### config.mk
export PLATFORM = ihp-sg13g2
export DESIGN_NAME = rv32i_decode_stage
export DESIGN_NICKNAME = d
export VERILOG_FILES = /design/src/rtl/rv32i_decode_stage.sv
export SDC_FILE = /design/constraint.sdc
export NUM_CORES = 1
export LEC_CHECK = 0
export BUFFER_PORTS_ARGS = -buffer_cell sg13g2_buf_2
export CAP_MARGIN = 20
export CORE_ASPECT_RATIO = 1.75
export CORE_UTILIZATION = 45
export CTS_CLUSTER_DIAMETER = 120
export DETAILED_ROUTE_END_ITERATION = 16
export GPL_ROUTABILITY_DRIVEN = 1
export GPL_TIMING_DRIVEN = 0
export HOLD_SLACK_MARGIN = 0.15
export PLACE_DENSITY = 0.69
export SLEW_MARGIN = 20
export SYNTH_ARGS = -nofsm -noshare
export SYNTH_HDL_FRONTEND = slang
export SYNTH_SLANG_ARGS = --single-unit
### constraint.sdc
create_clock -name clk -period 6.3 [get_ports clk]
set_clock_uncertainty 0.05 [all_clocks]
set_input_delay 1.26 -clock clk [delete_from_list [all_inputs] [get_ports clk]]
set_output_delay 1.26 -clock clk [all_outputs]
set_load 0.02 [all_outputs]
### src/rtl/rv32i_decode_stage.sv
// RV32I decode stage: operand read with multi-source forwarding, load-use stall,
// jump/branch resolution with wrong-path flush, and EBREAK halt.
module rv32i_decode_stage #(
  parameter int unsigned XLEN         = 32,
  parameter int unsigned NUM_FWD      = 3,
  parameter int unsigned FLUSH_CYCLES = 1,
  parameter logic [31:0] NOP_IW       = 32'h00000013
) (
  input  logic                    clk,
  input  logic                    reset,
  input  logic [31:0]             iw_in,
  input  logic [XLEN-1:0]         pc_in,
  input  logic [XLEN-1:0]         rs1_data_in,
  input  logic [XLEN-1:0]         rs2_data_in,
  input  logic [NUM_FWD-1:0]      fwd_en,
  input  logic [5*NUM_FWD-1:0]    fwd_reg,
  input  logic [XLEN*NUM_FWD-1:0] fwd_data,
  input  logic                    ex_load,
  input  logic [4:0]              ex_rd,
  output logic [4:0]              rs1_reg,
  output logic [4:0]              rs2_reg,
  output logic                    stall_out,
  output logic                    jump_en_out,
  output logic [XLEN-1:0]         jump_addr_out,
  output logic [31:0]             iw_out,
  output logic [XLEN-1:0]         pc_out,
  output logic [XLEN-1:0]         rs1_data_out,
  output logic [XLEN-1:0]         rs2_data_out,
  output logic [4:0]              wb_reg_out,
  output logic                    wb_en_out,
  output logic                    halted_out
);

  localparam logic [6:0] OpLui    = 7'b0110111;
  localparam logic [6:0] OpAuipc  = 7'b0010111;
  localparam logic [6:0] OpJal    = 7'b1101111;
  localparam logic [6:0] OpJalr   = 7'b1100111;
  localparam logic [6:0] OpBranch = 7'b1100011;
  localparam logic [6:0] OpStore  = 7'b0100011;
  localparam logic [6:0] OpOp     = 7'b0110011;
  localparam logic [6:0] OpFence  = 7'b0001111;
  localparam logic [6:0] OpSystem = 7'b1110011;

  typedef enum logic [1:0] {StRun, StFlush, StHalt} state_t;

  state_t          state_q, state_d;
  logic [2:0]      cnt_q, cnt_d;
  logic [6:0]      opcode;
  logic [2:0]      funct3;
  logic [XLEN-1:0] op1, op2, imm_i, imm_b, imm_j, jalr_sum;
  logic            use_rs1, use_rs2, taken, pass, wb_en;

  assign opcode  = iw_in[6:0];
  assign funct3  = iw_in[14:12];
  assign rs1_reg = iw_in[19:15];
  assign rs2_reg = iw_in[24:20];

  assign imm_i = {{(XLEN-12){iw_in[31]}}, iw_in[31:20]};
  assign imm_b = {{(XLEN-13){iw_in[31]}}, iw_in[31], iw_in[7], iw_in[30:25], iw_in[11:8], 1'b0};
  assign imm_j = {{(XLEN-21){iw_in[31]}}, iw_in[31], iw_in[19:12], iw_in[20], iw_in[30:21],
                  1'b0};

  // Walk oldest to youngest so the youngest matching source overrides.
  always_comb begin
    op1 = rs1_data_in;
    op2 = rs2_data_in;
    for (int i = NUM_FWD - 1; i >= 0; i--) begin
      if (fwd_en[i] && fwd_reg[5*i +: 5] == rs1_reg) op1 = fwd_data[XLEN*i +: XLEN];
      if (fwd_en[i] && fwd_reg[5*i +: 5] == rs2_reg) op2 = fwd_data[XLEN*i +: XLEN];
    end
    if (rs1_reg == 5'd0) op1 = '0;
    if (rs2_reg == 5'd0) op2 = '0;
  end

  assign use_rs1 = !(opcode == OpLui || opcode == OpAuipc || opcode == OpJal);
  assign use_rs2 = (opcode == OpBranch || opcode == OpStore || opcode == OpOp);
  assign jalr_sum = op1 + imm_i;

  assign stall_out = (state_q == StRun) && ex_load && (ex_rd != 5'd0) &&
                     ((use_rs1 && ex_rd == rs1_reg) || (use_rs2 && ex_rd == rs2_reg));

  always_comb begin
    taken         = 1'b0;
    jump_addr_out = pc_in;
    unique case (opcode)
      OpJal: begin
        taken         = 1'b1;
        jump_addr_out = pc_in + imm_j;
      end
      OpJalr: begin
        taken         = 1'b1;
        jump_addr_out = {jalr_sum[XLEN-1:1], 1'b0};
      end
      OpBranch: begin
        unique case (funct3)
          3'b000:  taken = (op1 == op2);
          3'b001:  taken = (op1 != op2);
          3'b100:  taken = ($signed(op1) < $signed(op2));
          3'b101:  taken = ($signed(op1) >= $signed(op2));
          3'b110:  taken = (op1 < op2);
          3'b111:  taken = (op1 >= op2);
          default: taken = 1'b0;
        endcase
        jump_addr_out = pc_in + imm_b;
      end
      default: ;
    endcase
    jump_en_out = taken && (state_q == StRun) && !stall_out;
    if (!jump_en_out) jump_addr_out = pc_in;
  end

  assign pass  = (state_q == StRun) && !stall_out;
  assign wb_en = !(opcode == OpStore || opcode == OpBranch || opcode == OpJal ||
                   opcode == OpJalr || opcode == OpFence || opcode == OpSystem) &&
                 (iw_in[11:7] != 5'd0);

  always_comb begin
    state_d = state_q;
    cnt_d   = cnt_q;
    unique case (state_q)
      StRun: begin
        if (pass && iw_in == 32'h00100073) begin
          state_d = StHalt;
        end else if (jump_en_out) begin
          state_d = StFlush;
          cnt_d   = 3'(FLUSH_CYCLES);
        end
      end
      StFlush: begin
        cnt_d = cnt_q - 3'd1;
        if (cnt_q <= 3'd1) state_d = StRun;
      end
      default: state_d = StHalt;
    endcase
  end

  always_ff @(posedge clk) begin
    if (reset) begin
      state_q      <= StRun;
      cnt_q        <= 3'd0;
      iw_out       <= NOP_IW;
      pc_out       <= '0;
      rs1_data_out <= '0;
      rs2_data_out <= '0;
      wb_reg_out   <= 5'd0;
      wb_en_out    <= 1'b0;
      halted_out   <= 1'b0;
    end else begin
      state_q    <= state_d;
      cnt_q      <= cnt_d;
      pc_out     <= pc_in;
      halted_out <= (state_d == StHalt);
      if (pass) begin
        iw_out       <= iw_in;
        rs1_data_out <= op1;
        rs2_data_out <= op2;
        wb_reg_out   <= iw_in[11:7];
        wb_en_out    <= wb_en;
      end else begin
        iw_out       <= NOP_IW;
        rs1_data_out <= '0;
        rs2_data_out <= '0;
        wb_reg_out   <= 5'd0;
        wb_en_out    <= 1'b0;
      end
    end
  end

endmodule

### Word-level counts from Yosys, hierarchy flattened

Cells that the tools add are included.

* logic and storage cells: 105
* output and inout bits: 179
* input bits: 250
* bits in registers: 140

* reductions and logical operators: 38
* add/sub/neg operators: 4
* mux-type cells: 19
* bitwise logic cells: 1
* order comparisons: 5
* equal/unequal tests: 29

Operators by type and width (count)
* 32-bit two-way mux: 9
* 32-bit adder: 3
* 32-bit one-hot mux with 3 select lines: 1
* 32-bit greater-or-equal comparator: 2
* 32-bit less-than comparator: 2
* 5-bit equality test: 8
* 32-bit by 21-bit equality test with 1-bit output, second input constant: 1
* 32-bit equality test: 1
* 32-bit inequality test: 1
* 7-bit equality test, second input constant: 4
* 7-bit by 6-bit equality test with 1-bit output, second input constant: 3
* 1-bit logical AND: 16
* 3-bit equality test, second input constant: 4
* 5-bit logical NOT: 2
* 5-bit nonzero test: 2
* 1-bit logical OR: 9
* 7-bit by 4-bit equality test with 1-bit output, second input constant: 1
* 7-bit by 5-bit equality test with 1-bit output, second input constant: 1
* 2-bit two-way mux: 3
* 3-bit two-way mux: 2
* 1-bit one-hot mux with 6 select lines: 1
* 3-bit one-hot mux with 2 select lines: 1
* 2-bit inequality test, second input constant: 2
* 2-bit one-hot mux with 2 select lines: 1
* other kinds (13): 16

### Depth between registers and ports, before layout

Gate-level depths: netlist of the first run.

* word-level depth: 15
* gate-level depth with buffers: 25
* gate-level depth less buffers: 16

### Worst setup path before layout of the first run

Ideal clock, no wire load.

* path kind: input-to-output
* start point: input port iw_in[18]
* end point: output port jump_addr_out[17]
* arrival: 3.996 ns
* cell stages on the path: 24
* path slack: 0.994 ns
* path buffers: 9
* cells stage by stage: buf_8 -> xnor2_1 -> buf_4 -> nand2_1 -> buf_8 -> nor2_2 -> buf_4 -> buf_8 -> buf_8 -> mux2_1 -> a221oi_1 -> buf_8 -> xor2_1 -> nand4_1 -> or2_1 -> or2_1 -> a21o_1 -> and2_2 -> a221oi_1 -> or3_1 -> buf_8 -> nand2_2 -> buf_8 -> o21ai_1

* longest elaborated chain between the ends: 12

Ends and longest elaborated chain
* start: declaration: RTL line 11 `input logic [31:0] iw_in,`
* 5-bit equality test: RTL line 68 `if (fwd_en[i] && fwd_reg[5*i +: 5] == rs1_reg) op1 = fwd_data[XLEN*i +: XLEN];`
* 1-bit logical AND: RTL line 68
* 32-bit two-way mux (3 in a row): RTL line 68
* 32-bit two-way mux: RTL line 71 `if (rs1_reg == 5'd0) op1 = '0;`
* 32-bit greater-or-equal comparator (tied with other cells): RTL line 101 `3'b111: taken = (op1 >= op2);`
* 1-bit one-hot mux with 6 select lines: RTL line 95 `unique case (funct3)`
* 1-bit one-hot mux with 2 select lines: RTL line 85 `unique case (opcode)`
* 1-bit logical AND (2 in a row): RTL line 108 `jump_en_out = taken && (state_q == StRun) && !stall_out;`
* 32-bit two-way mux (*): RTL line 109 `if (!jump_en_out) jump_addr_out = pc_in;`
* end: declaration: RTL line 24 `output logic [XLEN-1:0] jump_addr_out,`

Mark *: on every way between the ends. The rest lies on a longest branch, timed or not.

### Worst setup path after layout of the first run

* start point: input port iw_in[18]
* end point: output port jump_addr_out[26]

Same word-level chain as after synthesis.

==> impl_results.md, run 1 <==
* Crit path max fanout at 8
* CTS sink count at 134
* Final Non-Filler Cells at 2753
* HP Start: halted_out
* Die Y at 349 um
* CTS tree: done
* Die Footprint at 74600 um2
* Dominant cells by area after synthesis: dfrbpq_1, nor2_1, o21ai_1
* Failing checks: max-fanout violations
* Crit-path slowest cell: or4_1
* Most numerous cell in the Yosys netlist: nor2_1
* Most frequent cell on the critical path: buf_8
* Mean routed wirelength per cell at 33.6 um
* Proportion of layout cells with a drive suffix above 1 at 23.8%
* DRT antenna net count at 0
* Post-synthesis sequential area ratio at 26.0%
* Cells after Synth at 1959
* Yosys Warn Count at 1
* Crit path required time at 4990 ps
* Max stage delay on crit path at 240 ps
* Via/cell ratio at 6.42
* Share of the synthesized area in the top cell type at 26.0%
* Input/output buffers at 373
* Crit. Startpoint: iw_in[18]
* Fmax at 162 MHz
* Final hold viol count at 0
* # DRC at 0
* Slew headroom at 74.3%
* Worst-skew pair later-pin latency at 300 ps
* Max-fanout violation count at 1
* Via count at 17662
* Post-Syn Area at 25300 um2
* Antenna diodes at 0
* Fin nets at 2999
* Dpl cell area at 30600 um2
* Critical Path Start Type: input pin
* Dpl hpwl at 76.9 mm
* GR Util All Layers at 16.0%
* Hold path depth at 2
* Detailed Routing Iterations Pass 1 at 5
* Worst r2r dst: rs1_data_out[24]
* CTS max path bufs at 3
* GRT overflow at 0
* R2R Path Start: halted_out
* Outcome: finished with violations
* # setup viols final at 0
* Predominant post-synthesis flop cell: dfrbpq_1
* H-Tree Depth at 5
* Ports at 429
* Layout fillers at 3046
* Rows at 82
* Final worst path period share at 98.2%
* Root Driver: buf_16
* Hold EP: halted_out
* Vias in the first global route at 16495
* Post-synth top area cell: dfrbpq_1
* Maximum VDD drop at 3970 uV
* Cell area after layout at 34600 um2
* Post-synthesis cell type count at 39
* Initial antenna violation count at 0
* Max-cap violations at 0
* Hold Buf Count CTS at 0
* WP data arrival at 4870 ps
* Syn Area/Cell at 12.9 um2
* Area growth syn-to-layout at 36.9%
* Worst Tran Pin Value at 645 ps
* Die width at 214 um
* Tap cells at 0
* Yosys reg bits at 134
* Reg2reg path depth at 10
* TritonCTS buffer count at 49
* Clock Pin Slew Worst Setup and Hold Paths at 20 ps
* Cell Pwr Density at 102 nW/um2
* GPL Wtd Cong at 0.596
* Placed Cells at 2594
* Setup crit end kind: output port
* Slew Limit Fails at 0
* Setup Crit Path Kind: input pin to output port
* Tmin final at 6180 ps
* Leak Pwr at 1540 nW
* R2r setup slk at 4250 ps
* Core ar. at 55300 um2
* Global-route wire length before repair at 131 mm
* Worst min path class: flop to flop
* Total wire length at 92.5 mm
* Starting Density at 45.7%
* Synth top cells by count: nor2_1, buf_1, o21ai_1
* Largest net degree at the start of global routing at 17
* 1st-iter DRT viols at 1765
* RSZ-0062 raised after global routing: yes
## per-stage QoR
stage / util [%] / power [W] / setup WS [ps] / setup TNS (ps) / hold slack [ps]
2_1_floorplan: - / 0.00167 / 994 / 0 / 279
3_3_place_gp: 53.5 / 0.00190 / 195 / 0 / 278
3_5_place_dp: 55.2 / 0.00194 / -1560 / -44060 / 295
4_1_cts: 61.0 / 0.00351 / 0.755 / 0 / 301
5_1_grt: 62.5 / 0.00367 / -83.7 / -502 / 316
6_report: 62.5 / 0.00354 / 116 / 0 / 311
## power by group
group	switching [W]	internal [W]
clock network	0.000398	0.00113
registers	0.00000845	0.00121
logic	0.000454	0.000346
total	0.000861	0.00268
## timing repair
| item | 4_1_cts | 5_1_grt |
|---|---|---|
| hold endpoints to repair | 0 | 0 |
| pin swaps | 41 | 46 |
| gates resized for setup | 94 | 64 |
| setup endpoints to repair | 33 | 36 |
| setup buffers | 74 | 48 |
## worst max path at each step
stage | depth (start not counted) | slack (ps) | endpoint
after floorplan | 24 | 990 | jump_addr_out[17]
after global placement | 26 | 200 | jump_addr_out[24]
after detailed placement | 33 | -1560 | jump_addr_out[26]
final | 30 | 120 | jump_addr_out[26]
after global routing | 32 | -80 | jump_addr_out[26]
after CTS | 28 | 0.8 | jump_addr_out[26]
## registers in the layout (all words and copies together), names as in the netlist
| name | flops |
|---|---|
| iw_out | 32 |
| pc_out | 32 |
| rs1_data_out | 32 |
| rs2_data_out | 32 |
| cnt_q | 3 |
| halted_out | 1 |
| state_q | 1 |
| wb_en_out | 1 |
## area by class of cell
type	count	area, um2	area share, %
Multi-Input combinational cell	1462	15300	44.2
Sequential cell	134	6560	19.0
Timing Repair Buffer	610	5970	17.3
Buffer	282	3100	8.95
Clock buffer	49	2220	6.42
Tie cell	134	973	2.81
Inverter	76	428	1.24
Clock inverter	6	32.7	0.0944
## per-layer routing
metal	wire length [um]	track usage (%)
Metal5	174	0
Metal4	12000	2.90
Metal3	35200	21.7
Metal2	45200	41.7
## cells by family (layout without fill, tap and decap cells)
| group | Yosys count | count (layout) | share of synthesized area (%) |
|---|---|---|---|
| XOR/XNOR | 121 | 121 | 6.95 |
| buffers and inverters | 362 | 1023 | 13.7 |
| flip-flops | 134 | 134 | 26.0 |
| AO/OA/AOI/OAI | 419 | 419 | 17.6 |
| multiplexers | 53 | 53 | 3.81 |
| AND/OR/NAND/NOR | 869 | 869 | 31.9 |
| other | 1 | 134 | 0.0287 |
## critical path: cells and delay by family
family          cells  cell delay [ps]
compound gates      4              580
xor+xnor            2              220
buf+inv            15             1480
simple gates        9             1270
## cells in the final DEF, fill, tap and decap left out, types with 2 or more instances in the layout
cell type,count
nand2_2,4
buf_8,39
nor3_1,62
a21oi_2,5
and4_1,16
nand2b_1,37
dfrbpq_1,134
xor2_1,38
a221oi_1,70
and3_1,64
or3_1,15
or4_1,12
or2_1,26
nor2b_1,49
a22oi_1,60
a21o_1,42
nor4_2,4
nor2_2,3
tiehi,134
nand3b_1,6
buf_16,69
and2_1,101
xnor2_1,83
buf_4,48
and2_2,2
nor3_2,11
nor2_1,187
nand3_1,106
inv_1,80
nand2_1,94
a21oi_1,106
nand4_1,47
o21ai_1,135
buf_2,466
nor4_1,22
mux2_1,53
buf_1,319
Note: power is estimated with default switching activity, not from simulation.
==> inputs of run 2 (changes only) <==
--- a/config.mk
+++ b/config.mk
@@ -7,7 +7,6 @@
 export LEC_CHECK = 0
 export BUFFER_PORTS_ARGS = -buffer_cell sg13g2_buf_2
 export CAP_MARGIN = 20
-export CORE_ASPECT_RATIO = 1.75
 export CORE_UTILIZATION = 45
 export CTS_CLUSTER_DIAMETER = 120
 export DETAILED_ROUTE_END_ITERATION = 16
==> run 2 against run 1 <==
- the flow still finishes with violations (max-fanout violations)
- flip-flop and latch count unchanged
- highest routed layer unchanged
- worst setup slack got worse by 68 ps
- clock-buffer cell count did not move
- global-route usage is essentially flat
- via count shrank 0.51%
- design area shrank 2.4%
- wire length is 2.2% higher
- non-clock buffer count decreased by 9
- critical path depth increased by 1
- first-iteration DRC count is 6.1% lower
- register-to-register slack lost 130 ps
==> impl_results.md, run 2 (same netlist as run 1, synthesis figures left out) <==
* Worst-skew pair later-pin latency at 370 ps
* RSZ-0062 raised after global routing: yes
* Cell Pwr Density at 92.5 nW/um2
* Antenna diodes at 0
* Crit path required time at 4990 ps
* Cell area after layout at 33800 um2
* Largest net degree at the start of global routing at 17
* Setup crit end kind: output port
* Slew headroom at 73.2%
* Worst Tran Pin Value at 673 ps
* Proportion of layout cells with a drive suffix above 1 at 24.1%
* Die Footprint at 74000 um2
* GPL Wtd Cong at 0.577
* Max-cap violations at 0
* Placed Cells at 2594
* R2R Path Start: halted_out
* Worst min path class: flop to flop
* Core ar. at 55500 um2
* WP data arrival at 4940 ps
* Setup WS post-layout at 48.2 ps
* Outcome: finished with violations
* # setup viols final at 0
* Finished Core Util at 60.9%
* TritonCTS buffer count at 49
* GRT overflow at 0
* Combinational power share at 25.4%
* Clock Pin Slew Worst Setup and Hold Paths at 30 ps
* Failing checks: max-fanout violations
* H-Tree Depth at 5
* Crit-path slowest cell: or4_1
* Setup Crit Path Kind: input pin to output port
* Mean routed wirelength per cell at 34.5 um
* P_sw at 0.000822 W
* Tmin final at 6250 ps
* Max stage delay on crit path at 220 ps
* CTS sink count at 134
* Die width at 272 um
* Detailed Routing Iterations Pass 1 at 5
* HP Start: halted_out
* Hold path depth at 2
* Crit path max fanout at 8
* DRT antenna net count at 0
* Die Y at 272 um
* Most frequent cells in the layout: buf_2, buf_1, nor2_1
* Input/output buffers at 373
* Final hold viol count at 0
* Final worst path period share at 99.2%
* Sequential share of power at 39.0%
* Dpl hpwl at 77.4 mm
* Most frequent cell on the critical path: buf_8
* Placement Setup Slack at -1660 ps
* Sw Share at 26.3%
* Ports at 429
* Hold Buf Count CTS at 0
* Global-route wire length before repair at 132 mm
* Leak Pwr at 1560 nW
* R2r setup slk at 4120 ps
* Critical path's top delay family: buffers and inverters
* 1st-iter DRT viols at 1657
* Maximum VDD drop at 2690 uV
* Internal power at 0.00230 W
* Fin nets at 2990
* Reg2reg path depth at 10
* Max-fanout violation count at 1
* Total wire length at 94.6 mm
* GR Util All Layers at 16.0%
* # DRC at 0
* Root Driver: buf_8
* Via/cell ratio at 6.40
* Worst r2r dst: rs1_data_out[25]
* Area growth syn-to-layout at 33.6%
* Most common cell after layout, fill and taps aside: buf_2
* Critical Path Start Type: input pin
* Final Non-Filler Cells at 2744
* Starting Density at 45.6%
* Clk pwr share at 35.6%
* Hold EP: halted_out
* Dpl cell area at 30600 um2
* CTS tree: done
* Initial antenna violation count at 0
* Vias in the first global route at 16736
* Via count at 17572
* Worst path bufs/invs at 16
* Slew Limit Fails at 0
* Tap cells at 0
* Rows at 62
* Fmax at 160 MHz
* Tot Pwr at 0.00312 W
* CTS max path bufs at 3
==> run 2: cell count changes in the layout (fill, tap and decap cells not counted), sizes merged <==
cell,before,now
buf,941,932
==> run 2: how the worst max path moves through the flow <==
stage                                   end  slack [ps]  depth (start not counted)  startpoint
after global placement    jump_addr_out[24]         180                         26   iw_in[16]
after CTS                 jump_addr_out[24]           7                         30   iw_in[18]
after global routing      jump_addr_out[17]        -120                         31   iw_in[16]
final                      jump_addr_out[1]          50                         31   iw_in[17]
after floorplan           jump_addr_out[17]         990                         24   iw_in[18]
after detailed placement  jump_addr_out[17]       -1660                         33   iw_in[18]
==> run 2: cell type report <==
type	count	area, um2
multi-input cells	1462	15300
repair buffers	604	5910
clock inverters	6	32.7
fillers	3170	21700
plain buffers	279	3010
flip-flops and latches	134	6560
inverters	76	426
clock buffers	49	1500
tie cells	134	973
==> run 2: power groups by stage <==
stage	clock, W	sequential [W]	combinational (W)
after floorplan	0	0.00125	0.000419
after global placement	0	0.00123	0.000679
after detailed placement	0	0.00123	0.000716
after CTS	0.00112	0.00122	0.000747
after global routing	0.00116	0.00122	0.000850
final	0.00111	0.00122	0.000793
==> run 2: worst reg2reg max path, stage by stage, from the launching register on <==
cell and delay (ps):
dfrbpq_1 200, nor2_1 160, nand4_1 260, nand2_1 200
or2_1 130, buf_1 170, buf_1 200, buf_1 310
buf_1 160, buf_1 160, nor2_1 60
==> run 2: through the flow <==
stage               TNS [ps]  hold WS, ps
floorplan                  0          279
global placement           0          272
detailed placement    -46030          281
CTS                        0          290
global route           -1640          313
finish                     0          298
==> run 2: timing repair <==
action	4_1_cts	5_1_grt
gates resized for setup	88	75
setup endpoints to repair	33	33
pin swaps	33	63
setup buffers	40	63
==> run 2: layer usage <==
layer,GRT usage (%),vias up,routed length [um]
Metal5,0,-,346
Metal4,1.43,47,8490
Metal3,26.1,1099,42300
Metal2,37.8,8151,43400
Metal1,-,8275,-
==> inputs of run 3 (changes only) <==
--- a/config.mk
+++ b/config.mk
@@ -5,6 +5,7 @@
 export SDC_FILE = /design/constraint.sdc
 export NUM_CORES = 1
 export LEC_CHECK = 0
+export ABC_AREA = 1
 export BUFFER_PORTS_ARGS = -buffer_cell sg13g2_buf_2
 export CAP_MARGIN = 20
 export CORE_UTILIZATION = 45
@@ -13,7 +14,7 @@
 export GPL_ROUTABILITY_DRIVEN = 1
 export GPL_TIMING_DRIVEN = 0
 export HOLD_SLACK_MARGIN = 0.15
-export PLACE_DENSITY = 0.69
+export PLACE_DENSITY = 0.71
 export SLEW_MARGIN = 20
 export SYNTH_ARGS = -nofsm -noshare
 export SYNTH_HDL_FRONTEND = slang
==> run 3 against run 2 <==
- hold slack got worse by 8.3 ps
- design area fell by 13%
- worst setup slack improved by 150 ps
- the run still ends with max-fanout violations unresolved
- final cell count fell by 4.1%
==> impl_results.md, run 3 <==
* Outcome: finished with violations
* Failing checks: max-fanout violations
* Input/output buffers at 410
* Predominant post-synthesis flop cell: dfrbpq_1
* Die Y at 255 um
* GR Util All Layers at 14.2%
* Maximum VDD drop at 3670 uV
* Worst hold slack at 290 ps
* Ports at 429
* Clock Pin Slew Worst Setup and Hold Paths at 30 ps
* Metal3 WL at 32.2 mm
* Tap cells at 0
* Slew Limit Fails at 0
* Post-synthesis sequential area ratio at 30.2%
* Mean routed wirelength per cell at 27.4 um
* Detailed Routing Iterations Pass 1 at 5
* Hold Buf Count CTS at 0
* Critical Path Start Type: input pin
* Setup crit end kind: output port
* Die width at 255 um
* Compound-Gate Fraction of Synth Area at 20.2%
* CTS tree: done
* Most numerous cell in the Yosys netlist: nor2_1
* Leak Pwr at 1260 nW
* Starting Density at 46.0%
* XOR/XNOR Fraction of Synth Area at 4.34%
* GRT overflow at 0
* Final worst path period share at 96.9%
* Largest net degree at the start of global routing at 17
* Share of the synthesized area in the top cell type at 30.2%
* Die Footprint at 64900 um2
* Tmin final at 6100 ps
* Post-synth top area cell: dfrbpq_1
* Cell Pwr Density at 99.7 nW/um2
* Final hold viol count at 0
* HP Start: cnt_q[0]
* Fin nets at 2877
* Slew headroom at 86.0%
* Via/cell ratio at 5.68
* Core ar. at 47300 um2
* Crit path max fanout at 8
* Global-route wire length before repair at 105 mm
* Syn Area/Cell at 11.3 um2
* DRT antenna net count at 0
* Proportion of layout cells with a drive suffix above 1 at 26.2%
* WP data arrival at 4790 ps
* Worst path bufs/invs at 17
* Max-cap violations at 0
* Simple-Gate Fraction of Synth Area at 32.9%
* Final Non-Filler Cells at 2631
* Rows at 57
* Highest Signal Layer: Metal5
* Yosys reg bits at 134
* Worst Tran Pin Value at 352 ps
* Metal4 wire length at 3.40 mm
* Root Driver: buf_8
* Dominant cells by area after synthesis: dfrbpq_1, a21oi_1, nor2_1
* 1st-iter DRT viols at 1265
* Initial antenna violation count at 0
* Dpl hpwl at 61.0 mm
* CTS sink count at 134
* CTS max path bufs at 3
* Placed Cells at 2537
* Critical path's top delay family: buffers and inverters
* Most common cell after layout, fill and taps aside: buf_2
* Max-fanout violation count at 1
* Crit. Startpoint: iw_in[22]
* # DRC at 0
* Total wire length at 72.1 mm
* Vias in the first global route at 14251
* Max stage delay on crit path at 180 ps
* Fmax at 164 MHz
* Worst min path class: flop to flop
* GPL Wtd Cong at 0.589
* Worst-skew pair later-pin latency at 380 ps
* Wire length on Metal2 at 36.2 mm
* Yosys Warn Count at 1
* Post-Syn Area at 21700 um2
* Area growth syn-to-layout at 35.9%
* # setup viols final at 0
* Most frequent cells in the layout: buf_2, nor2_1, a21oi_1
* Antenna diodes at 0
* Cells after Synth at 1915
* TritonCTS buffer count at 49
* Setup Crit Path Kind: input pin to output port
* R2r setup slk at 4180 ps
* Mux contribution to synthesized area at 0%
* R2R Path Start: halted_out
* Crit-path slowest cell: nor4_2
* H-Tree Depth at 5
* Crit path required time at 4990 ps
* RSZ-0062 raised after global routing: yes
* Post-synthesis cell type count at 34
* Synth top cells by count: nor2_1, a21oi_1, nand2_1
* Largest family of logic cells by synthesized area: simple AND/OR/NAND/NOR gates
* Via count at 14936
==> run 3: logic make-up (layout without fill, tap and decap cells) <==
group / after synthesis / count (layout)
and+or+nand+nor: 878 / 878
AOI/OAI and AO/OA: 468 / 468
buffers and inverters: 369 / 952
DFF: 134 / 134
xor gates and xnor gates: 65 / 65
other: 1 / 134
==> run 3: final cells by class <==
cell class | count | area [um2]
repair buffers | 528 | 4940
flip-flops and latches | 134 | 6560
multi-input cells | 1411 | 12700
plain buffers | 118 | 1420
fillers | 2818 | 17700
inverters | 251 | 1420
clock buffers | 49 | 1500
clock inverters | 6 | 32.7
tie cells | 134 | 973
==> run 3: layer usage <==
metal	vias to the layer above	global-route usage [%]
Metal5	-	0
Metal4	18	0.247
Metal3	573	23.0
Metal2	6785	34.5
Metal1	7560	-
==> run 3: path summary, 6_finish.rpt <==
path	endpoint	depth (start not counted)
max	jump_addr_out[21]	38
min	cnt_q[0]	2
max reg2reg	rs1_data_out[27]	12
min reg2reg	cnt_q[0]	2
==> run 3: metrics by stage <==
stage | setup WS (ps) | total power, W | setup TNS (ps) | utilization, % | instance area (um2)
2_1_floorplan | 1140 | 0.00159 | 0 | - | 22700
3_3_place_gp | 68.5 | 0.00179 | 0 | 55.9 | 26400
3_5_place_dp | -955 | 0.00181 | -26630 | 57.1 | 27000
4_1_cts | -15.8 | 0.00292 | -15.8 | 61.0 | 28800
5_1_grt | -49.8 | 0.00306 | -451 | 62.5 | 29500
6_report | 196 | 0.00295 | 0 | 62.5 | 29500
==> run 3: worst min-delay path, delay by kind of cell (launching register included) <==
kind             cells  cell delay (ps)
AND/OR/NAND/NOR      1               50
AO/OA/AOI/OAI        1               50
flip-flops           1              200
==> run 3: power breakdown <==
part           switching, W  internal [W]  total [W]
Sequential        0.0000118       0.00121    0.00122
Clock              0.000351      0.000756    0.00111
Combinational      0.000382      0.000235   0.000617
==> run 3: timing repair <==
item,in CTS,in global routing
gates resized for setup,72,86
pin swaps,13,35
gates cloned,0,0
setup buffers,9,30
endpoints found under the setup margin,32,32
